File: config.mk
export PLATFORM = ihp-sg13g2
export DESIGN_NAME = ham_secded_dec_stream
export DESIGN_NICKNAME = d
export VERILOG_FILES = /design/src/rtl/ham_pkg.sv /design/src/rtl/ham_syndrome_calc.sv /design/src/rtl/ham_secded_dec_stream.sv
export SDC_FILE = /design/constraint.sdc
export NUM_CORES = 1
export LEC_CHECK = 0
export ABC_AREA = 1
export BUFFER_PORTS_ARGS = -buffer_cell sg13g2_buf_2
export CORE_UTILIZATION = 50
export CTS_CLUSTER_SIZE = 7
export DETAILED_ROUTE_END_ITERATION = 10
export GPL_ROUTABILITY_DRIVEN = 0
export PLACE_DENSITY_LB_ADDON = 0.25
export REMOVE_ABC_BUFFERS = 1
export SKIP_CTS_REPAIR_TIMING = 1
export SLEW_MARGIN = 40
export SYNTH_ARGS = -nofsm -noshare
export SYNTH_HDL_FRONTEND = slang
export SYNTH_HIERARCHICAL = 1
export SYNTH_SLANG_ARGS = --single-unit
File: constraint.sdc
create_clock -name clk -period 1.5 [get_ports clk]
set_input_delay 0.15 -clock clk [delete_from_list [all_inputs] [get_ports clk]]
set_output_delay 0.15 -clock clk [all_outputs]
set_load 0.05 [all_outputs]
File: src/rtl/ham_pkg.sv
// Shared helpers for the extended-Hamming (SECDED) code family: code geometry
// and the classification type carried down the decoder pipeline.
package ham_pkg;

  typedef enum logic [1:0] {
    ERR_NONE,
    ERR_SINGLE,
    ERR_DOUBLE
  } err_kind_t;

  // Smallest r such that 2^r >= data_w + r + 1.
  function automatic int calc_par_w(input int data_w);
    for (int r = 1; r < 31; r++) begin
      if ((1 << r) >= data_w + r + 1) return r;
    end
    return 31;
  endfunction

  function automatic bit is_pow2(input int pos);
    return (pos > 0) && ((pos & (pos - 1)) == 0);
  endfunction

  // Data bits fill the non-power-of-two positions in ascending order.
  function automatic int data_pos(input int k);
    int seen;
    seen = 0;
    for (int p = 1; p < 4096; p++) begin
      if (!is_pow2(p)) begin
        if (seen == k) return p;
        seen++;
      end
    end
    return 0;
  endfunction

endpackage

File: src/rtl/ham_syndrome_calc.sv
// Combinational syndrome and overall-parity calculation for an extended
// Hamming codeword; shared by the decoder and the encoder-check path.
module ham_syndrome_calc
  import ham_pkg::*;
#(
  parameter  int DATA_W = 4,
  localparam int PAR_W  = calc_par_w(DATA_W),
  localparam int HAM_W  = DATA_W + PAR_W,
  localparam int CW_W   = HAM_W + 1
) (
  input  logic [CW_W-1:0]  cw_i,
  output logic [PAR_W-1:0] syn_o,
  output logic             par_o
);

  always_comb begin
    // NOTE: every always_comb output gets a default first so no latch is inferred.
    syn_o = '0;
    for (int i = 1; i <= HAM_W; i++) begin
      if (cw_i[i-1]) syn_o = syn_o ^ PAR_W'(i);
    end
    par_o = ^cw_i;
  end

endmodule

File: src/rtl/ham_secded_dec_stream.sv
// Two-stage streaming SECDED decoder with valid/ready handshake and
// saturating corrected/uncorrectable event counters.
module ham_secded_dec_stream
  import ham_pkg::*;
#(
  parameter  int DATA_W = 4,
  parameter  int CNT_W  = 16,
  localparam int PAR_W  = calc_par_w(DATA_W),
  localparam int HAM_W  = DATA_W + PAR_W,
  localparam int CW_W   = HAM_W + 1
) (
  input  logic              clk,
  input  logic              rst,
  input  logic              in_valid,
  output logic              in_ready,
  input  logic [CW_W-1:0]   cw_in,
  output logic              out_valid,
  input  logic              out_ready,
  output logic [DATA_W-1:0] out_data,
  output logic [PAR_W-1:0]  out_pos,
  output logic              out_err_single,
  output logic              out_err_double,
  input  logic              cnt_clr,
  output logic [CNT_W-1:0]  corr_cnt,
  output logic [CNT_W-1:0]  uncorr_cnt
);

  logic              s1_full_q;
  logic [CW_W-1:0]   s1_cw_q;
  logic [PAR_W-1:0]  s1_syn_q;
  logic              s1_par_q;
  logic              s2_full_q;
  logic [DATA_W-1:0] s2_data_q;
  logic [PAR_W-1:0]  s2_pos_q;
  err_kind_t         s2_kind_q;
  logic [CNT_W-1:0]  corr_q;
  logic [CNT_W-1:0]  uncorr_q;

  logic              s1_adv;
  logic              in_fire;
  logic              out_fire;
  logic [PAR_W-1:0]  syn_d;
  logic              par_d;
  err_kind_t         kind_d;
  logic [PAR_W-1:0]  pos_d;
  logic [CW_W-1:0]   flip_mask;
  logic [CW_W-1:0]   cw_fix;
  logic [DATA_W-1:0] data_d;

  assign s1_adv   = !s2_full_q || out_ready;
  assign in_ready = !rst && (!s1_full_q || s1_adv);
  assign in_fire  = in_valid && in_ready;
  assign out_fire = s2_full_q && out_ready;

  ham_syndrome_calc #(.DATA_W(DATA_W)) u_syn (
    .cw_i  (cw_in),
    .syn_o (syn_d),
    .par_o (par_d)
  );

  always_ff @(posedge clk) begin
    // NOTE: sequential state uses non-blocking assignments only.
    if (rst) begin
      s1_full_q <= 1'b0;
      s1_cw_q   <= '0;
      s1_syn_q  <= '0;
      s1_par_q  <= 1'b0;
    end else if (in_ready) begin
      s1_full_q <= in_valid;
      if (in_valid) begin
        s1_cw_q  <= cw_in;
        s1_syn_q <= syn_d;
        s1_par_q <= par_d;
      end
    end
  end

  // Syndromes beyond HAM_W only occur in shortened codes and are uncorrectable.
  always_comb begin
    kind_d    = ERR_NONE;
    pos_d     = '0;
    flip_mask = '0;
    if (s1_par_q) begin
      if (s1_syn_q == '0) begin
        kind_d = ERR_SINGLE;
      end else if (int'(s1_syn_q) <= HAM_W) begin
        kind_d    = ERR_SINGLE;
        pos_d     = s1_syn_q;
        flip_mask = CW_W'(1) << (s1_syn_q - PAR_W'(1));
      end else begin
        kind_d = ERR_DOUBLE;
      end
    end else if (s1_syn_q != '0) begin
      kind_d = ERR_DOUBLE;
    end
  end

  assign cw_fix = s1_cw_q ^ flip_mask;

  for (genvar k = 0; k < DATA_W; k++) begin : g_extract
    assign data_d[k] = cw_fix[data_pos(k)-1];
  end

  always_ff @(posedge clk) begin
    if (rst) begin
      s2_full_q <= 1'b0;
      s2_data_q <= '0;
      s2_pos_q  <= '0;
      s2_kind_q <= ERR_NONE;
    end else if (s1_adv) begin
      s2_full_q <= s1_full_q;
      if (s1_full_q) begin
        s2_data_q <= data_d;
        s2_pos_q  <= pos_d;
        s2_kind_q <= kind_d;
      end
    end
  end

  // Clear wins over a coinciding event; the event is dropped, not deferred.
  always_ff @(posedge clk) begin
    if (rst || cnt_clr) begin
      corr_q   <= '0;
      uncorr_q <= '0;
    end else if (out_fire) begin
      if (s2_kind_q == ERR_SINGLE && corr_q != '1)   corr_q   <= corr_q + CNT_W'(1);
      if (s2_kind_q == ERR_DOUBLE && uncorr_q != '1) uncorr_q <= uncorr_q + CNT_W'(1);
    end
  end

  assign out_valid      = s2_full_q;
  assign out_data       = s2_data_q;
  assign out_pos        = s2_pos_q;
  assign out_err_single = (s2_kind_q == ERR_SINGLE);
  assign out_err_double = (s2_kind_q == ERR_DOUBLE);
  assign corr_cnt       = corr_q;
  assign uncorr_cnt     = uncorr_q;

endmodule

File: ihp-sg13g2_excerpts/config.mk
# Some lines of ihp-sg13g2/config.mk
# A value set with ?= is a default, which the design's own settings replace.
export DONT_USE_CELLS += \
sg13g2_lgcp_1 \
sg13g2_sighold \
sg13g2_slgcp_1 \
sg13g2_dfrbp_2
export MIN_ROUTING_LAYER    ?= Metal2
export MAX_ROUTING_LAYER    ?= Metal5
File: ihp-sg13g2_excerpts/tech.lef
# Some lines of ihp-sg13g2/lef/sg13g2_tech.lef
LAYER Metal1
  TYPE ROUTING ;
  DIRECTION HORIZONTAL ;
  PITCH 0.42 ;
  WIDTH 0.16 ;
END Metal1
LAYER Metal2
  TYPE ROUTING ;
  DIRECTION VERTICAL ;
  PITCH 0.48 ;
  WIDTH 0.20 ;
END Metal2
LAYER Metal3
  TYPE ROUTING ;
  DIRECTION HORIZONTAL ;
  PITCH 0.42 ;
  WIDTH 0.20 ;
END Metal3
LAYER Metal4
  TYPE ROUTING ;
  DIRECTION VERTICAL ;
  PITCH 0.48 ;
  WIDTH 0.20 ;
END Metal4
LAYER Metal5
  TYPE ROUTING ;
  DIRECTION HORIZONTAL ;
  PITCH 0.42 ;
  WIDTH 0.20 ;
END Metal5
# Some lines of ihp-sg13g2/lef/sg13g2_stdcell.lef
SITE CoreSite
  CLASS CORE ;
  SIZE 0.48 BY 3.78 ;
END CoreSite
File: ihp-sg13g2_excerpts/setRC.tcl
# Some lines of ihp-sg13g2/setRC.tcl
# Resistance in kohm and capacitance in pF, per um of wire. Final timing uses extracted values instead.
set_layer_rc -layer Metal2 -resistance 2.53519E-03 -capacitance 1.69121E-04
set_layer_rc -layer Metal3 -resistance 1.54329E-03 -capacitance 1.82832E-04
set_layer_rc -layer Metal4 -resistance 6.31424E-04 -capacitance 1.66454E-04
set_layer_rc -layer Metal5 -resistance 6.84051E-04 -capacitance 8.57431E-05
set_wire_rc -signal -resistance 2.07259E-03 -capacitance 1.73072E-04
set_wire_rc -clock -resistance 2.48603E-03 -capacitance 1.44812E-04
File: ihp-sg13g2_excerpts/cells.lib
/* Parts of the Liberty data used for synthesis and timing (excerpt, values as in the source).
   Cells: for some kinds of gate, the type with the most total area after synthesis of the first
   run. It also covers part of the worst setup path after layout of the first run. Some of that
   path's arcs have their delay table, in full. Further tables are examples, with their first few
   index points only. Everything else is left out. */
/* ihp-sg13g2/lib/sg13g2_stdcell_typ_1p20V_25C.lib */
library (sg13g2_stdcell_typ_1p20V_25C) {
  delay_model : table_lookup;
  capacitive_load_unit (1,pf);
  leakage_power_unit : "1pW";
  time_unit : "1ns";
  voltage_unit : "1V";
  input_threshold_pct_fall : 50;
  input_threshold_pct_rise : 50;
  nom_temperature : 25;
  nom_voltage : 1.2;
  output_threshold_pct_fall : 50;
  output_threshold_pct_rise : 50;
  slew_lower_threshold_pct_fall : 20;
  slew_lower_threshold_pct_rise : 20;
  slew_upper_threshold_pct_fall : 80;
  slew_upper_threshold_pct_rise : 80;
  operating_conditions (sg13g2_stdcell_typ_1p20V_25C) {
    process : 1;
    temperature : 25;
    voltage : 1.2;
  }
  power_lut_template (POWER_7x7ds1) {
    variable_1 : input_transition_time;
    variable_2 : total_output_net_capacitance;
  }
  lu_table_template (TIMING_DELAY_7x7ds1) {
    variable_1 : input_net_transition;
    variable_2 : total_output_net_capacitance;
  }
  power_lut_template (passive_POWER_7x1ds1) {
    variable_1 : input_transition_time;
  }
  cell (sg13g2_a21oi_1) {
    area : 9.072;
    cell_leakage_power : 114.477;
    pin (Y) {
      direction : "output";
      function : "!((A1*A2)+B1)";
      timing () {
        related_pin : "A1";
        timing_sense : negative_unate;
        timing_type : combinational;
        cell_rise (TIMING_DELAY_7x7ds1) {
          index_1 ("0.0186, 0.0966, 0.174, 0.3294, 0.6408, 1.263, 2.5074");
          index_2 ("0.001, 0.0234, 0.039, 0.0648, 0.108, 0.18, 0.3");
          values ( \
            "0.0469102, 0.178703, 0.268736, 0.417645, 0.666346, 1.08112, 1.77306", \
            "0.0726478, 0.211162, 0.301619, 0.450773, 0.700058, 1.11469, 1.80719", \
            "0.0867366, 0.238452, 0.33006, 0.479457, 0.728737, 1.14493, 1.8359", \
            "0.104241, 0.286579, 0.384197, 0.536899, 0.787412, 1.20277, 1.8944", \
            "0.123357, 0.362764, 0.476565, 0.644055, 0.90416, 1.32262, 2.015", \
            "0.142695, 0.469674, 0.613915, 0.814119, 1.10644, 1.5496, 2.25152", \
            "0.167298, 0.610371, 0.806202, 1.06678, 1.42268, 1.93598, 2.69387" \
          );
        }
      }
    }
    pin (A1) {
      direction : "input";
      capacitance : 0.00301392;
      rise_capacitance : 0.00298592;
      fall_capacitance : 0.00304192;
    }
    pin (A2) {
      direction : "input";
      capacitance : 0.00304949;
      rise_capacitance : 0.00309582;
      fall_capacitance : 0.00300316;
    }
    pin (B1) {
      direction : "input";
      capacitance : 0.00287829;
      rise_capacitance : 0.0029488;
      fall_capacitance : 0.00280779;
    }
  }
  cell (sg13g2_dfrbpq_1) {
    area : 48.9888;
    cell_leakage_power : 510.516;
    pin (Q) {
      direction : "output";
      function : "IQ";
    }
    pin (CLK) {
      direction : "input";
      capacitance : 0.00276968;
      rise_capacitance : 0.00296935;
      fall_capacitance : 0.00253673;
      internal_power () {
        rise_power (passive_POWER_7x1ds1) {
          index_1 ("0.0186, 0.0966, 0.174");
          values ( \
            "0.0110468, 0.0106605, 0.0106869" \
          );
        }
      }
    }
    pin (D) {
      direction : "input";
      capacitance : 0.00141962;
      rise_capacitance : 0.00140953;
      fall_capacitance : 0.00142972;
    }
    pin (RESET_B) {
      direction : "input";
      capacitance : 0.00508666;
      rise_capacitance : 0.00509659;
      fall_capacitance : 0.00507838;
    }
    ff (IQ,IQN) {
      clear : "RESET_B'";
      clocked_on : "CLK";
      next_state : "D";
    }
  }
  cell (sg13g2_inv_1) {
    area : 5.4432;
    cell_leakage_power : 63.0032;
    pin (Y) {
      direction : "output";
      function : "!(A)";
    }
    pin (A) {
      direction : "input";
      capacitance : 0.00286745;
      rise_capacitance : 0.0029192;
      fall_capacitance : 0.00281571;
    }
  }
  cell (sg13g2_nand2_1) {
    area : 7.2576;
    cell_leakage_power : 81.2456;
    pin (Y) {
      direction : "output";
      function : "!(A*B)";
      timing () {
        related_pin : "A";
        timing_sense : negative_unate;
        timing_type : combinational;
        cell_fall (TIMING_DELAY_7x7ds1) {
          index_1 ("0.0186, 0.0966, 0.174, 0.3294, 0.6408, 1.263, 2.5074");
          index_2 ("0.001, 0.0234, 0.039, 0.0648, 0.108, 0.18, 0.3");
          values ( \
            "0.0301493, 0.124142, 0.187883, 0.29313, 0.469409, 0.762919, 1.25192", \
            "0.0529312, 0.165599, 0.230177, 0.335584, 0.511926, 0.805905, 1.2946", \
            "0.0657727, 0.201198, 0.27019, 0.377409, 0.55381, 0.84744, 1.33675", \
            "0.083334, 0.257155, 0.338092, 0.455491, 0.636576, 0.930417, 1.41947", \
            "0.108238, 0.339725, 0.442995, 0.58445, 0.789091, 1.09727, 1.58804", \
            "0.142924, 0.458353, 0.594399, 0.778627, 1.03151, 1.38982, 1.91688", \
            "0.191579, 0.617376, 0.80621, 1.05328, 1.38733, 1.84044, 2.47157" \
          );
        }
      }
      internal_power () {
        related_pin : "B";
        rise_power (POWER_7x7ds1) {
          index_1 ("0.0186, 0.0966, 0.174");
          index_2 ("0.001, 0.0234, 0.039");
          values ( \
            "0.00191815, 0.00206323, 0.00203896", \
            "0.00176814, 0.00192937, 0.00193448", \
            "0.00188254, 0.00186873, 0.00190522" \
          );
        }
      }
    }
    pin (A) {
      direction : "input";
      capacitance : 0.00288593;
      rise_capacitance : 0.00292764;
      fall_capacitance : 0.00284422;
    }
    pin (B) {
      direction : "input";
      capacitance : 0.00297812;
      rise_capacitance : 0.00309603;
      fall_capacitance : 0.0028602;
    }
  }
  cell (sg13g2_nor3_2) {
    area : 16.3296;
    pin (Y) {
      direction : "output";
      function : "!(A+B+C)";
      timing () {
        related_pin : "C";
        timing_sense : negative_unate;
        timing_type : combinational;
        cell_rise (TIMING_DELAY_7x7ds1) {
          index_1 ("0.0186, 0.0966, 0.174, 0.3294, 0.6408, 1.263, 2.5074");
          index_2 ("0.001, 0.0468, 0.078, 0.1296, 0.216, 0.36, 0.6");
          values ( \
            "0.0462979, 0.253526, 0.390759, 0.617562, 0.997037, 1.62928, 2.68308", \
            "0.0695274, 0.282839, 0.420789, 0.648393, 1.02916, 1.66096, 2.71514", \
            "0.0837911, 0.313448, 0.451341, 0.678827, 1.05892, 1.69223, 2.74592", \
            "0.103388, 0.372808, 0.514885, 0.74282, 1.1224, 1.75539, 2.80949", \
            "0.131708, 0.469908, 0.631673, 0.872589, 1.25616, 1.88833, 2.94145", \
            "0.171893, 0.606864, 0.806901, 1.08925, 1.50625, 2.1514, 3.20189", \
            "0.229713, 0.794729, 1.05377, 1.40776, 1.91268, 2.63493, 3.73142" \
          );
        }
      }
    }
    pin (A) {
      direction : "input";
      capacitance : 0.00575969;
      rise_capacitance : 0.00569391;
      fall_capacitance : 0.00582547;
    }
    pin (B) {
      direction : "input";
      capacitance : 0.0057518;
      rise_capacitance : 0.00575015;
      fall_capacitance : 0.00575344;
    }
    pin (C) {
      direction : "input";
      capacitance : 0.00557185;
      rise_capacitance : 0.00574315;
      fall_capacitance : 0.00540054;
    }
  }
  cell (sg13g2_xnor2_1) {
    area : 14.5152;
    cell_leakage_power : 194.767;
    pin (Y) {
      direction : "output";
      function : "!(A^B)";
    }
    pin (A) {
      direction : "input";
      capacitance : 0.00562179;
      rise_capacitance : 0.00565498;
      fall_capacitance : 0.0055886;
    }
    pin (B) {
      direction : "input";
      capacitance : 0.00508831;
      rise_capacitance : 0.00510961;
      fall_capacitance : 0.00506701;
    }
  }
}
### Word-level counts from Yosys, hierarchy flattened

Index checks and enable logic that the tools add are counted.

| cells by class | value |
|---|---|
| add/sub/neg operators | 3 |
| eq/ne operators | 4 |
| shift-type cells | 1 |
| mux-type cells | 13 |
| bitwise operators | 7 |
| reduce and logical (&&, ||, !) cells | 17 |

Operators with widths:

| operator | number |
|---|---|
| 16-bit by 1-bit adder with 16-bit output (second input constant) | 2 |
| 16-bit inequality test (second input constant) | 2 |
| 3-bit two-way mux | 6 |
| 7-bit two-way mux | 2 |
| 2-bit two-way mux | 4 |
| 2-bit AND reduction | 4 |
| 8-bit XOR reduction | 1 |
| 1-bit by 3-bit << shifter with 7-bit output (first input constant) | 1 |
| 7-bit bitwise XOR | 1 |
| 2-bit inverter | 3 |
| 1-bit logical AND | 4 |
| 1-bit zero test | 3 |
| 3-bit zero test | 1 |
| 1-bit logical OR | 3 |
| 3-bit inverter | 1 |
| 3-bit nonzero test | 1 |
| 3-bit by 1-bit subtractor with 3-bit output (second input constant) | 1 |
| 2-bit by 1-bit equality test with 1-bit output (second input constant) | 1 |
| 2-bit equality test (second input constant) | 1 |
| 1-bit inverter (first input constant) | 2 |
| 1-bit two-way mux | 1 |

| word-level totals | value |
|---|---|
| register bits after elaboration | 54 |
| input bits | 13 |
| output and inout bits | 43 |
| word-level logic and storage cells | 55 |

### Logic depth before layout (Yosys ltp)

Gate-level depths: netlist of the first run.

| depth | value |
|---|---|
| word-level depth | 11 |
| mapped depth | 15 |
| depth with buffers taken out | 15 |

### Modules after synthesis

The synthesis of the first run kept the hierarchy.

By module, submodules not included:

| module | instances | cells an instance | area each (µm²) | sequential area each (µm²) |
|---|---|---|---|---|
| ham_secded_dec_stream | 1 | 321 | 4,888.0 | 2,498.4 |
| ham_syndrome_calc | 1 | 22 | 275.8 | 0.0 |

### Worst setup path before layout of the first run

OpenSTA, ideal clock, no wires.

| timing | value |
|---|---|
| path type | reg2reg |
| from | register corr_q[0], in the netlist corr_cnt[0] |
| to | register corr_q[0], in the netlist corr_cnt[0] |
| library setup time | 0.121 ns |
| arrival | 1.375 ns |
| data required time | 1.379 ns |
| path slack | 0.003 ns |
| stages on the path, launching flop included | 13 |
| path buffers | 2 |
| period minus slack after synthesis | 1.497 ns |
| path through | dfrbpq_1 -> nand2_2 -> nor3_2 -> nand3_1 -> nor3_2 -> nand3_1 -> nor3_2 -> nand3_1 -> buf_4 -> buf_16 -> nand3_1 -> nand2_1 -> nor2_1 |

| between the ends | value |
|---|---|
| word-level cells in the longest chain between the ends | 3 |
| elaborated cells on any way between the ends | 4 |
| those cells by class | add/sub: 1; eq/ne: 1; reduce/logical: 2 |

Ends and longest elaborated chain:

| what | line | text |
|---|---|---|
| from (decl) | ham_secded_dec_stream.sv:36 | `logic [CNT_W-1:0] corr_q;` |
| from (signal assigned) | ham_secded_dec_stream.sv:126 | `if (s2_kind_q == ERR_SINGLE && corr_q != '1) corr_q <= corr_q + CNT_W'(1);` |
| branches (longest 3 deep; another with 16-bit by 1-bit adder with 16-bit output) | -- |  |

Several ways; the timed one is not identified.
A chain may end at the register's enable or synchronous reset.

### Worst setup path in the final report of the first run

| timing | value |
|---|---|
| from | register corr_q[1], in the netlist corr_cnt[1] |
| to | register corr_q[10], in the netlist corr_cnt[10] |

The elaborated chain is that of the path after synthesis.

### Use of the excerpt's cells after synthesis of the first run

Instances and area:

| library cell | number | area (µm²) |
|---|---|---|
| dfrbpq_1 | 51 | 2,498.4 |
| nand2_1 | 53 | 384.7 |
| a21oi_1 | 34 | 308.4 |
| xnor2_1 | 17 | 246.8 |
| inv_1 | 40 | 217.7 |
| nor3_2 | 4 | 65.3 |
| types not in the excerpt (22) | 144 | 1,442.4 |
| all cells | 343 | 5,163.8 |

### Worst setup path after layout of the first run, arc by arc

Loads are pin plus wire capacitance. Wire resistance can move a delay away from a plain table lookup.

| launch | value |
|---|---|
| path type | reg2reg |
| clock arrival at the launching flip-flop | 0.2265 ns |

Arcs:

| library cell | timing arc | edges | input wire delay (ns) | input slew (ns) | fanout | load capacitance (pF) | cell delay (ns) | arrival at the output (ns) |
|---|---|---|---|---|---|---|---|---|
| dfrbpq_2 | CLK to Q | rise to rise | 0.0000 | 0.0474 | 2 | 0.0116 | 0.1978 | 0.4244 |
| nand2_2 | B to Y | rise to fall | 0.0001 | 0.0374 | 3 | 0.0139 | 0.0682 | 0.4927 |
| nor3_2 | C to Y | fall to rise | 0.0002 | 0.0537 | 3 | 0.0136 | 0.1144 | 0.6073 |
| nand3_1 | B to Y | rise to fall | 0.0002 | 0.1197 | 3 | 0.0132 | 0.1648 | 0.7722 |
| nor3_2 | C to Y | fall to rise | 0.0001 | 0.1350 | 1 | 0.0053 | 0.0975 | 0.8698 |
| nand3_1 | A to Y | rise to fall | 0.0000 | 0.0862 | 1 | 0.0074 | 0.1078 | 0.9776 |
| nor3_2 | C to Y | fall to rise | 0.0001 | 0.0967 | 2 | 0.0100 | 0.1113 | 1.0890 |
| nand3_1 | A to Y | rise to fall | 0.0000 | 0.1054 | 2 | 0.0091 | 0.1251 | 1.2142 |
| buf_2 | A to X | fall to fall | 0.0001 | 0.1057 | 5 | 0.0236 | 0.1311 | 1.3454 |
| nand2_2 | A to Y | fall to rise | 0.0002 | 0.0497 | 5 | 0.0284 | 0.0732 | 1.4188 |
| nand2_1 | A to Y | rise to fall | 0.0001 | 0.0816 | 1 | 0.0046 | 0.0658 | 1.4847 |
| a21oi_1 | A1 to Y | fall to rise | 0.0000 | 0.0534 | 1 | 0.0041 | 0.0768 | 1.5615 |

| at the end point | value |
|---|---|
| arrival | 1.5616 ns |
| data required time | 1.5977 ns |
| path slack | 0.0362 ns |

==> run metrics, run 1 <==
via count 2489; htree depth 3; Seq cells post-synth slightly above 50; CTS max path bufs 2; Worst Path Arrival 1.56 ns; Detailed Place HPWL 7240 um; critical path, cell by cell nand2_2 > nor3_2 > nand3_1 > nor3_2 > nand3_1 > nor3_2 > nand3_1 > buf_2 > nand2_2 > nand2_1 > a21oi_1; later-pin clock latency in the skew report 0.23 ns; CP max stage delay about 0.2 ns; first-pass GRT wire length about 15000 um; CP top delay family simple AND/OR/NAND/NOR gates; DP Cell Count roughly 460; synthesized area per cell 15.1 um2; Main synth FF type dfrbpq_1; Slew Limit Fails 0; crit path buf inv count 1; total grt overflow 0; clk sinks about 50; maximum VDD drop 5130 uV; Die Y ~140 um; DRT iter0 DRCs 98; proportion of layout cells with a drive suffix above 1 0.233; power density over cell area between 400 and 500 nW/um2; Non-Filler Instances between 400 and 500; initial antenna violation count 0; boundary pin count 56; Hold Fails Final Rpt 0; CTS tree built; Total Routing Usage GR 0.0696; sequential power share 0.725; Layout Skew slightly below 0.01 ns; Clk pwr share 0.205; YS warnings 4; number of global-route vias before repair 2531; Metal4 WL 346 um; largest net degree at the start of global routing 9; DR pass1 iterations 4; Netlist Area Pre-Place ~5200 um2; Tap Cells 0; Core Region 9950 um2; DR top layer Metal4; vias per cell about 5.1; number of buffers created by CTS 9; port buffer count 55; row count 26; Setup Viol. Count Final 0; fillers 543; Worst path slowest cell dfrbpq_2; fin nets slightly below 500; Period minus WS final ~1.5 ns; area taken by multi-input logic gates 2310 um2; Routed wire per std cell between 15 and 20 um; leakage about 250 nW; Final ANT Viol Nets 0; Worst-Margin Slew approximately 0.20 ns; Syn Inst Count about 340; status complete, no violations; Req. time, crit path approximately 1.6 ns; synth unique cells 28; internal power 2.16 mW; Metal3 WL just over 4000 um; endpoint class of the critical path flop; Post-Route WL around 9400 um; combinational power share 0.070; slew margin rel. 0.920; Crit Path Category reg -> reg; crit-path max FO 5; fmax around 0.68 GHz; max cap viols 0; synth-to-layout area growth 22.9%; Metal2 WL approximately 5000 um; die width roughly 140 um; Reg area around 2500 um2; Sw Pwr between 0.4 and 0.5 mW; worst setup margin 0.0361 ns; final total power around 2.6 mW; Worst setup SP type flop; Antenna diodes 0; most frequent cells in the layout buf_2 (58), tiehi (51), nand2_1 (48); Sw Share 0.168; fin crit share 0.976; register area share after synthesis 0.484; Clock transition at path regs around 0.05 ns; die area 18700 um2; RSZ-0062 raised after global routing yes; CTS root buf buf_4; Worst Setup Slack post-DPL ~0.0046 ns; commonest non-fill, non-tap cell in the layout buf_2; max-fanout violation count 0; Starting Density 0.519; Hold WC Path Type in -> reg; Hold WS roughly 0.077 ns; post-route DRC violation count 0
[Yosys cell counts, types with 8 or more instances]
cell       n  share of area
xnor2_1   17          0.048
xor2_1    11          0.031
nor3_1    19          0.033
a21oi_1   34          0.060
nor2b_1    8          0.014
nand2_2   12          0.025
inv_1     40          0.042
nor2_1    20          0.028
o21ai_1   19          0.033
nand3_1   26          0.046
dfrbpq_1  51           0.48
nand2_1   53          0.074
[per-layer routing]
layer	GRT usage	vias up
Metal1	-	1377
Metal2	0.176	1060
Metal3	0.109	52
Metal4	0.00101	0
Metal5	0	-
[state kept, by name, summed over array words and instances (netlist names)]
signal / flops
out_data: 4
uncorr_cnt: 16
out_pos: 3
s2_kind_q: 2
s1_par_q: 1
s1_syn_q: 3
out_valid: 1
s1_cw_q: 4
s1_full_q: 1
corr_cnt: 16
[worst register-to-register path: stages (launching register included)]
cell and delay (ns):
dfrbpq_2 0.20, nand2_2 0.07, nor3_2 0.11, nand3_1 0.16
nor3_2 0.10, nand3_1 0.11, nor3_2 0.11, nand3_1 0.13
buf_2 0.13, nand2_2 0.07, nand2_1 0.07, a21oi_1 0.08
[power by group through the flow]
stage                     logic, mW  clock network (mW)  registers [mW]
final                         0.183               0.533            1.88
after global routing          0.206               0.604            1.88
after CTS                     0.181               0.552            1.88
after detailed placement      0.181                   0            1.91
after global placement        0.178                   0            1.91
after floorplan               0.106                   0            1.93
[area by class of cell]
cell class                 count  share of cell area
clock buffer                   9              0.0206
clock inverter                 5             0.00429
inverter                      42              0.0372
multi-input combinational    239               0.364
sequential                    51               0.396
tie                           51              0.0583
timing repair buffer          87               0.120
[per-stage QoR]
step                setup TNS, ns  utilization  instance area [um2]
CTS                       -0.0141        0.618                 6150
global route               -0.615        0.638                 6350
detailed placement              0        0.602                 6000
global placement                0        0.602                 6000
floorplan                   -2.84            -                 5370
finish                          0        0.638                 6350
[path summary, 6_finish.rpt]
check                                 start           end  slack (ns)  depth (start not counted)
worst max-delay path            corr_cnt[1]  corr_cnt[10]        0.04                         11
worst min-delay path                    rst  s2_kind_q[1]        0.08                          2
worst max register to register  corr_cnt[1]  corr_cnt[10]        0.04                         11
worst min register to register   s1_cw_q[6]    s1_cw_q[6]        0.31                          2
[logic make-up after synthesis]
logic type,Yosys count,synth area share
simple gates,157,0.264
xor+xnor,28,0.0787
compound gates,54,0.0959
flops,51,0.484
other cells,1,0.00141
buf+inv,52,0.0759
Power figures use the tool's default switching activity.
==> inputs of run 2 (changes only) <==
--- a/config.mk
+++ b/config.mk
@@ -7,14 +7,17 @@
 export LEC_CHECK = 0
 export ABC_AREA = 1
 export BUFFER_PORTS_ARGS = -buffer_cell sg13g2_buf_2
-export CORE_UTILIZATION = 50
+export CELL_PAD_IN_SITES_DETAIL_PLACEMENT = 2
+export CELL_PAD_IN_SITES_GLOBAL_PLACEMENT = 2
+export CORE_UTILIZATION = 36
 export CTS_CLUSTER_SIZE = 7
 export DETAILED_ROUTE_END_ITERATION = 10
 export GPL_ROUTABILITY_DRIVEN = 0
+export GPL_TIMING_DRIVEN = 0
 export PLACE_DENSITY_LB_ADDON = 0.25
 export REMOVE_ABC_BUFFERS = 1
 export SKIP_CTS_REPAIR_TIMING = 1
-export SLEW_MARGIN = 40
+export SLEW_MARGIN = 25
 export SYNTH_ARGS = -nofsm -noshare
 export SYNTH_HDL_FRONTEND = slang
 export SYNTH_HIERARCHICAL = 1
==> run metrics, run 2 (synthesis gave the netlist of run 1 again) <==
status finished, violations left; failing checks setup timing; proportion of layout cells with a drive suffix above 1 0.235; Setup Viol. Count Final 14; Crit Path Category reg -> reg; leakage 466 nW; Period minus WS final 1.61 ns; Reg area 2510 um2; Starting Density 0.370; r2r worst-path depth 12; clk sinks 51; r2r setup slk -0.11 ns; Clock transition at path regs approximately 0.050 ns; die area about 24000 um2; Antenna diodes 0; post-route DRC violation count 0; CTS root buf buf_4; number of buffers created by CTS 9; Total Routing Usage GR 0.0628; Worst Path Arrival 1.72 ns; vias per cell ~5.2; DRT iter0 DRCs a little over 90; most frequent cells in the layout buf_2 (58), buf_1 (52), tiehi (51); Layout Skew roughly 0.0086 ns; most used routing layer Metal2; initial antenna violation count 0; fillers about 960; DP Cell Count between 400 and 500; Hold WS roughly 0.084 ns; synth-to-layout area growth 29.2%; DR pass1 iterations 4; worst r2r dst corr_cnt[2]; Routed wire per std cell 23.2 um; grt Metal3 use 0.0982; Req. time, crit path about 1.6 ns; fin crit share 1.07; Die Y 155 um; via count roughly 2700; Util after Layout 0.478; Worst-Margin Slew 0.230 ns; crit-path max FO 6; CP startpoint corr_cnt[0]; largest net degree at the start of global routing 9; first-pass GRT wire length ~17000 um; row count 31; RSZ-0062 raised after global routing yes; area taken by multi-input logic gates between 2000 and 2500 um2; Final ANT Viol Nets 0; maximum VDD drop a little under 6000 uV; GR Layer Usage Metal4 0; CP endpoint corr_cnt[2]; power density over cell area a little under 400 nW/um2; Hold Fails Final Rpt 0; fin nets about 520; number of global-route vias before repair between 2000 and 3000; slew margin rel. 0.908; worst setup margin -0.105 ns; commonest non-fill, non-tap cell in the layout buf_2; Core Region around 14000 um2; boundary pin count 56; die width ~150 um; port buffer count 55; Detailed Place HPWL about 8600 um; endpoint class of the critical path flop; FF-to-FF Start corr_cnt[0]; Non-Filler Instances just over 500; total grt overflow 0; Post-Route WL ~12000 um; max-fanout violation count 0; Slew Limit Fails 0; Tap Cells 0; later-pin clock latency in the skew report ~0.24 ns; htree depth 3; CTS tree built; max cap viols 0; Hold WC Path Type in -> reg; CTS max path bufs 2; Worst setup SP type flop; fmax between 0.6 and 0.7 GHz; routing usage on Metal2 0.160
run 2: final cells by class:
class	instances	share of cell area
clock buffer	9	0.0196
clock inverter	5	0.00408
inverter	42	0.0354
multi-input combinational	239	0.351
sequential	51	0.376
tie	51	0.0555
timing repair buffer	117	0.159
run 2: worst min path at each step:
stage          depth (start not counted)      endpoint    startpoint  slack (ns)
2_1_floorplan                          1     out_valid           rst        0.20
3_3_place_gp                           2  s2_kind_q[0]  s2_kind_q[0]        0.29
3_5_place_dp                           2    s1_cw_q[6]    s1_cw_q[6]        0.31
4_1_cts                                2     s1_full_q           rst        0.08
5_1_grt                                2     s1_full_q           rst        0.07
6_report                               2     s1_full_q           rst        0.08
run 2: critical path, stage by stage (launching register included):
cell	delay (ns)
dfrbpq_2	0.21
nand2_2	0.08
nor3_2	0.14
nand3_1	0.15
nor3_2	0.12
nand3_1	0.12
nor3_2	0.14
nand3_1	0.16
buf_8	0.12
buf_8	0.07
nand2_2	0.06
nand2_1	0.07
a21oi_1	0.06
run 2: routing by layer:
| metal | wire length [um] | up-vias | share of wire |
|---|---|---|---|
| Metal1 | - | 1436 | - |
| Metal3 | 5020 | 14 | 0.42 |
| Metal5 | 0 | - | 0 |
| Metal4 | 115 | 0 | 0.0097 |
| Metal2 | 6770 | 1219 | 0.57 |
run 2: per-stage QoR:
step / TNS [ns] / total power, mW / setup slack (ns) / area [um2]
CTS: -6.53 / 2.64 / -0.400 / 6150
finish: -1.19 / 2.63 / -0.105 / 6670
floorplan: -2.84 / 2.03 / -0.228 / 5370
global placement: -6.77 / 2.09 / -0.529 / 5870
detailed placement: -5.45 / 2.10 / -0.348 / 6000
global route: -3.87 / 2.73 / -0.279 / 6670
run 2: power by group:
| part | switching, mW | internal (mW) |
|---|---|---|
| sequential | 0.0141 | 1.87 |
| clock | 0.321 | 0.232 |
| combinational | 0.128 | 0.0653 |
==> inputs of run 3 (changes only) <==
--- a/config.mk
+++ b/config.mk
@@ -9,7 +9,7 @@
 export BUFFER_PORTS_ARGS = -buffer_cell sg13g2_buf_2
 export CELL_PAD_IN_SITES_DETAIL_PLACEMENT = 2
 export CELL_PAD_IN_SITES_GLOBAL_PLACEMENT = 2
-export CORE_UTILIZATION = 36
+export CORE_UTILIZATION = 39
 export CTS_CLUSTER_SIZE = 7
 export DETAILED_ROUTE_END_ITERATION = 10
 export GPL_ROUTABILITY_DRIVEN = 0
==> constraint.sdc (replaced) <==
create_clock -name clk -period 2.1 [get_ports clk]
set_input_delay 0.21 -clock clk [delete_from_list [all_inputs] [get_ports clk]]
set_output_delay 0.21 -clock clk [all_outputs]
set_load 0.05 [all_outputs]
==> run metrics, run 3 (synthesis gave the netlist of run 1 again) <==
later-pin clock latency in the skew report roughly 0.23 ns; r2r setup slk approximately 0.36 ns; Setup Viol. Count Final 0; slew margin rel. 0.878; DP Cell Count between 400 and 500; leakage about 430 nW; Hold Fails Final Rpt 0; Detailed Place HPWL around 9000 um; vias per cell ~5.2; number of buffers created by CTS 9; Worst Path Arrival ~1.9 ns; Worst Setup Slack post-DPL between 0.3 and 0.4 ns; origin of the worst min-delay path rst; Post-Route WL ~11000 um; Final ANT Viol Nets 0; boundary pin count between 50 and 60; Non-Filler Instances ~470; CTS tree built; proportion of layout cells with a drive suffix above 1 0.190; number of global-route vias before repair 2652; CP max stage delay between 0.2 and 0.25 ns; worst r2r dst uncorr_cnt[11]; port buffer count 55; CP endpoint uncorr_cnt[11]; Period minus WS final roughly 1.7 ns; Slew Limit Fails 0; post-route DRC violation count 0; htree depth 3; Die Y about 150 um; DR pass1 iterations 4; synth-to-layout area growth 18.9%; Req. time, crit path roughly 2.2 ns; CP top delay family simple AND/OR/NAND/NOR gates; Total Routing Usage GR 0.0672; Starting Density 0.397; maximum VDD drop 4260 uV; endpoint class of the critical path flop; clk sinks 51; power density over cell area ~300 nW/um2; worst setup margin between 0.3 and 0.4 ns; CP startpoint uncorr_cnt[1]; Clock transition at path regs around 0.050 ns; Tap Cells 0; via count between 2000 and 2500; fin nets about 480; max cap viols 0; Antenna diodes 0; Hold WC Path Type in -> reg; post-route setup TNS 0 ns; most frequent cells in the layout buf_2 (55), nand2_1 (53), dfrbpq_1 (51), tiehi (51), inv_1 (45); max-fanout violation count 0; Crit Path Category reg -> reg; Hold WS between 0.1 and 0.15 ns; largest net degree at the start of global routing 9; FF-to-FF Start uncorr_cnt[1]; fmax about 0.57 GHz; WHS Path Cells 2; crit path buf inv count 4; crit-path max FO 8; initial antenna violation count 0; status complete, no violations; commonest non-fill, non-tap cell in the layout buf_2; die area between 20000 and 25000 um2; CP most frequent cell nand2_2; fin crit share 0.830; Worst-Margin Slew roughly 0.31 ns; Worst path slowest cell dfrbpq_1; RSZ-0062 raised after global routing no; Core Region approximately 13000 um2; row count 30; CTS root buf buf_4; critical path, cell by cell nand2_2 > nor2_2 > nand2_2 > nor2b_2 > nand2_2 > inv_2 > nand4_1 > or2_1 > nand2_2 > buf_1 > inv_2 > buf_1 > nand2b_1 > nand2_1 > a21oi_1; die width around 150 um; Layout Skew about 0.0078 ns; CTS max path bufs 2; Routed wire per std cell roughly 23 um; total grt overflow 0; DRT iter0 DRCs about 130; WP depth 15; r2r worst-path depth 15; Worst setup SP type flop; first-pass GRT wire length around 17000 um; final total power about 1.9 mW
==> run 3: layer usage <==
layer / global-route usage / wire (um) / vias to the layer above
Metal5: 0 / 0 / -
Metal4: 0 / 54 / 0
Metal3: 0.0926 / 4220 / 9
Metal2: 0.187 / 6370 / 1066
Metal1: - / - / 1345
==> run 3: how the worst min path moves through the flow <==
stage / end
2_1_floorplan: out_valid
3_3_place_gp: s1_cw_q[4]
3_5_place_dp: s2_kind_q[0]
4_1_cts: s2_kind_q[1]
5_1_grt: s2_kind_q[1]
6_report: s2_kind_q[1]
==> run 3: layout make-up <==
cell class	instances	area (um2)
Fill cell	923	6870
Sequential cell	51	2500
Multi-Input combinational cell	239	2270
Timing Repair Buffer	71	615
Tie cell	51	370
Inverter	42	232
Clock buffer	9	131
Clock inverter	5	27.2
==> run 3: per-stage QoR <==
step / util / instance area, um2
finish: 0.472 / 6140
global route: 0.472 / 6140
CTS: 0.472 / 6140
detailed placement: 0.460 / 5980
global placement: 0.451 / 5870
floorplan: - / 5370
==> run 3: worst register-to-register path: stages (launching register included) <==
cell and delay (ns):
dfrbpq_1 0.22, nand2_2 0.09, nor2_2 0.09, nand2_2 0.08, nor2b_2 0.09, nand2_2 0.08, inv_2 0.05, nand4_1 0.12
or2_1 0.14, nand2_2 0.05, buf_1 0.18, inv_2 0.06, buf_1 0.15, nand2b_1 0.09, nand2_1 0.06, a21oi_1 0.07
==> run 3: report_power, final <==
| group | internal, mW | total [mW] | switching (mW) |
|---|---|---|---|
| registers | 1.34 | 1.35 | 0.00971 |
| clock network | 0.165 | 0.386 | 0.220 |
| logic | 0.0447 | 0.136 | 0.0912 |
| total | 1.55 | 1.87 | 0.321 |
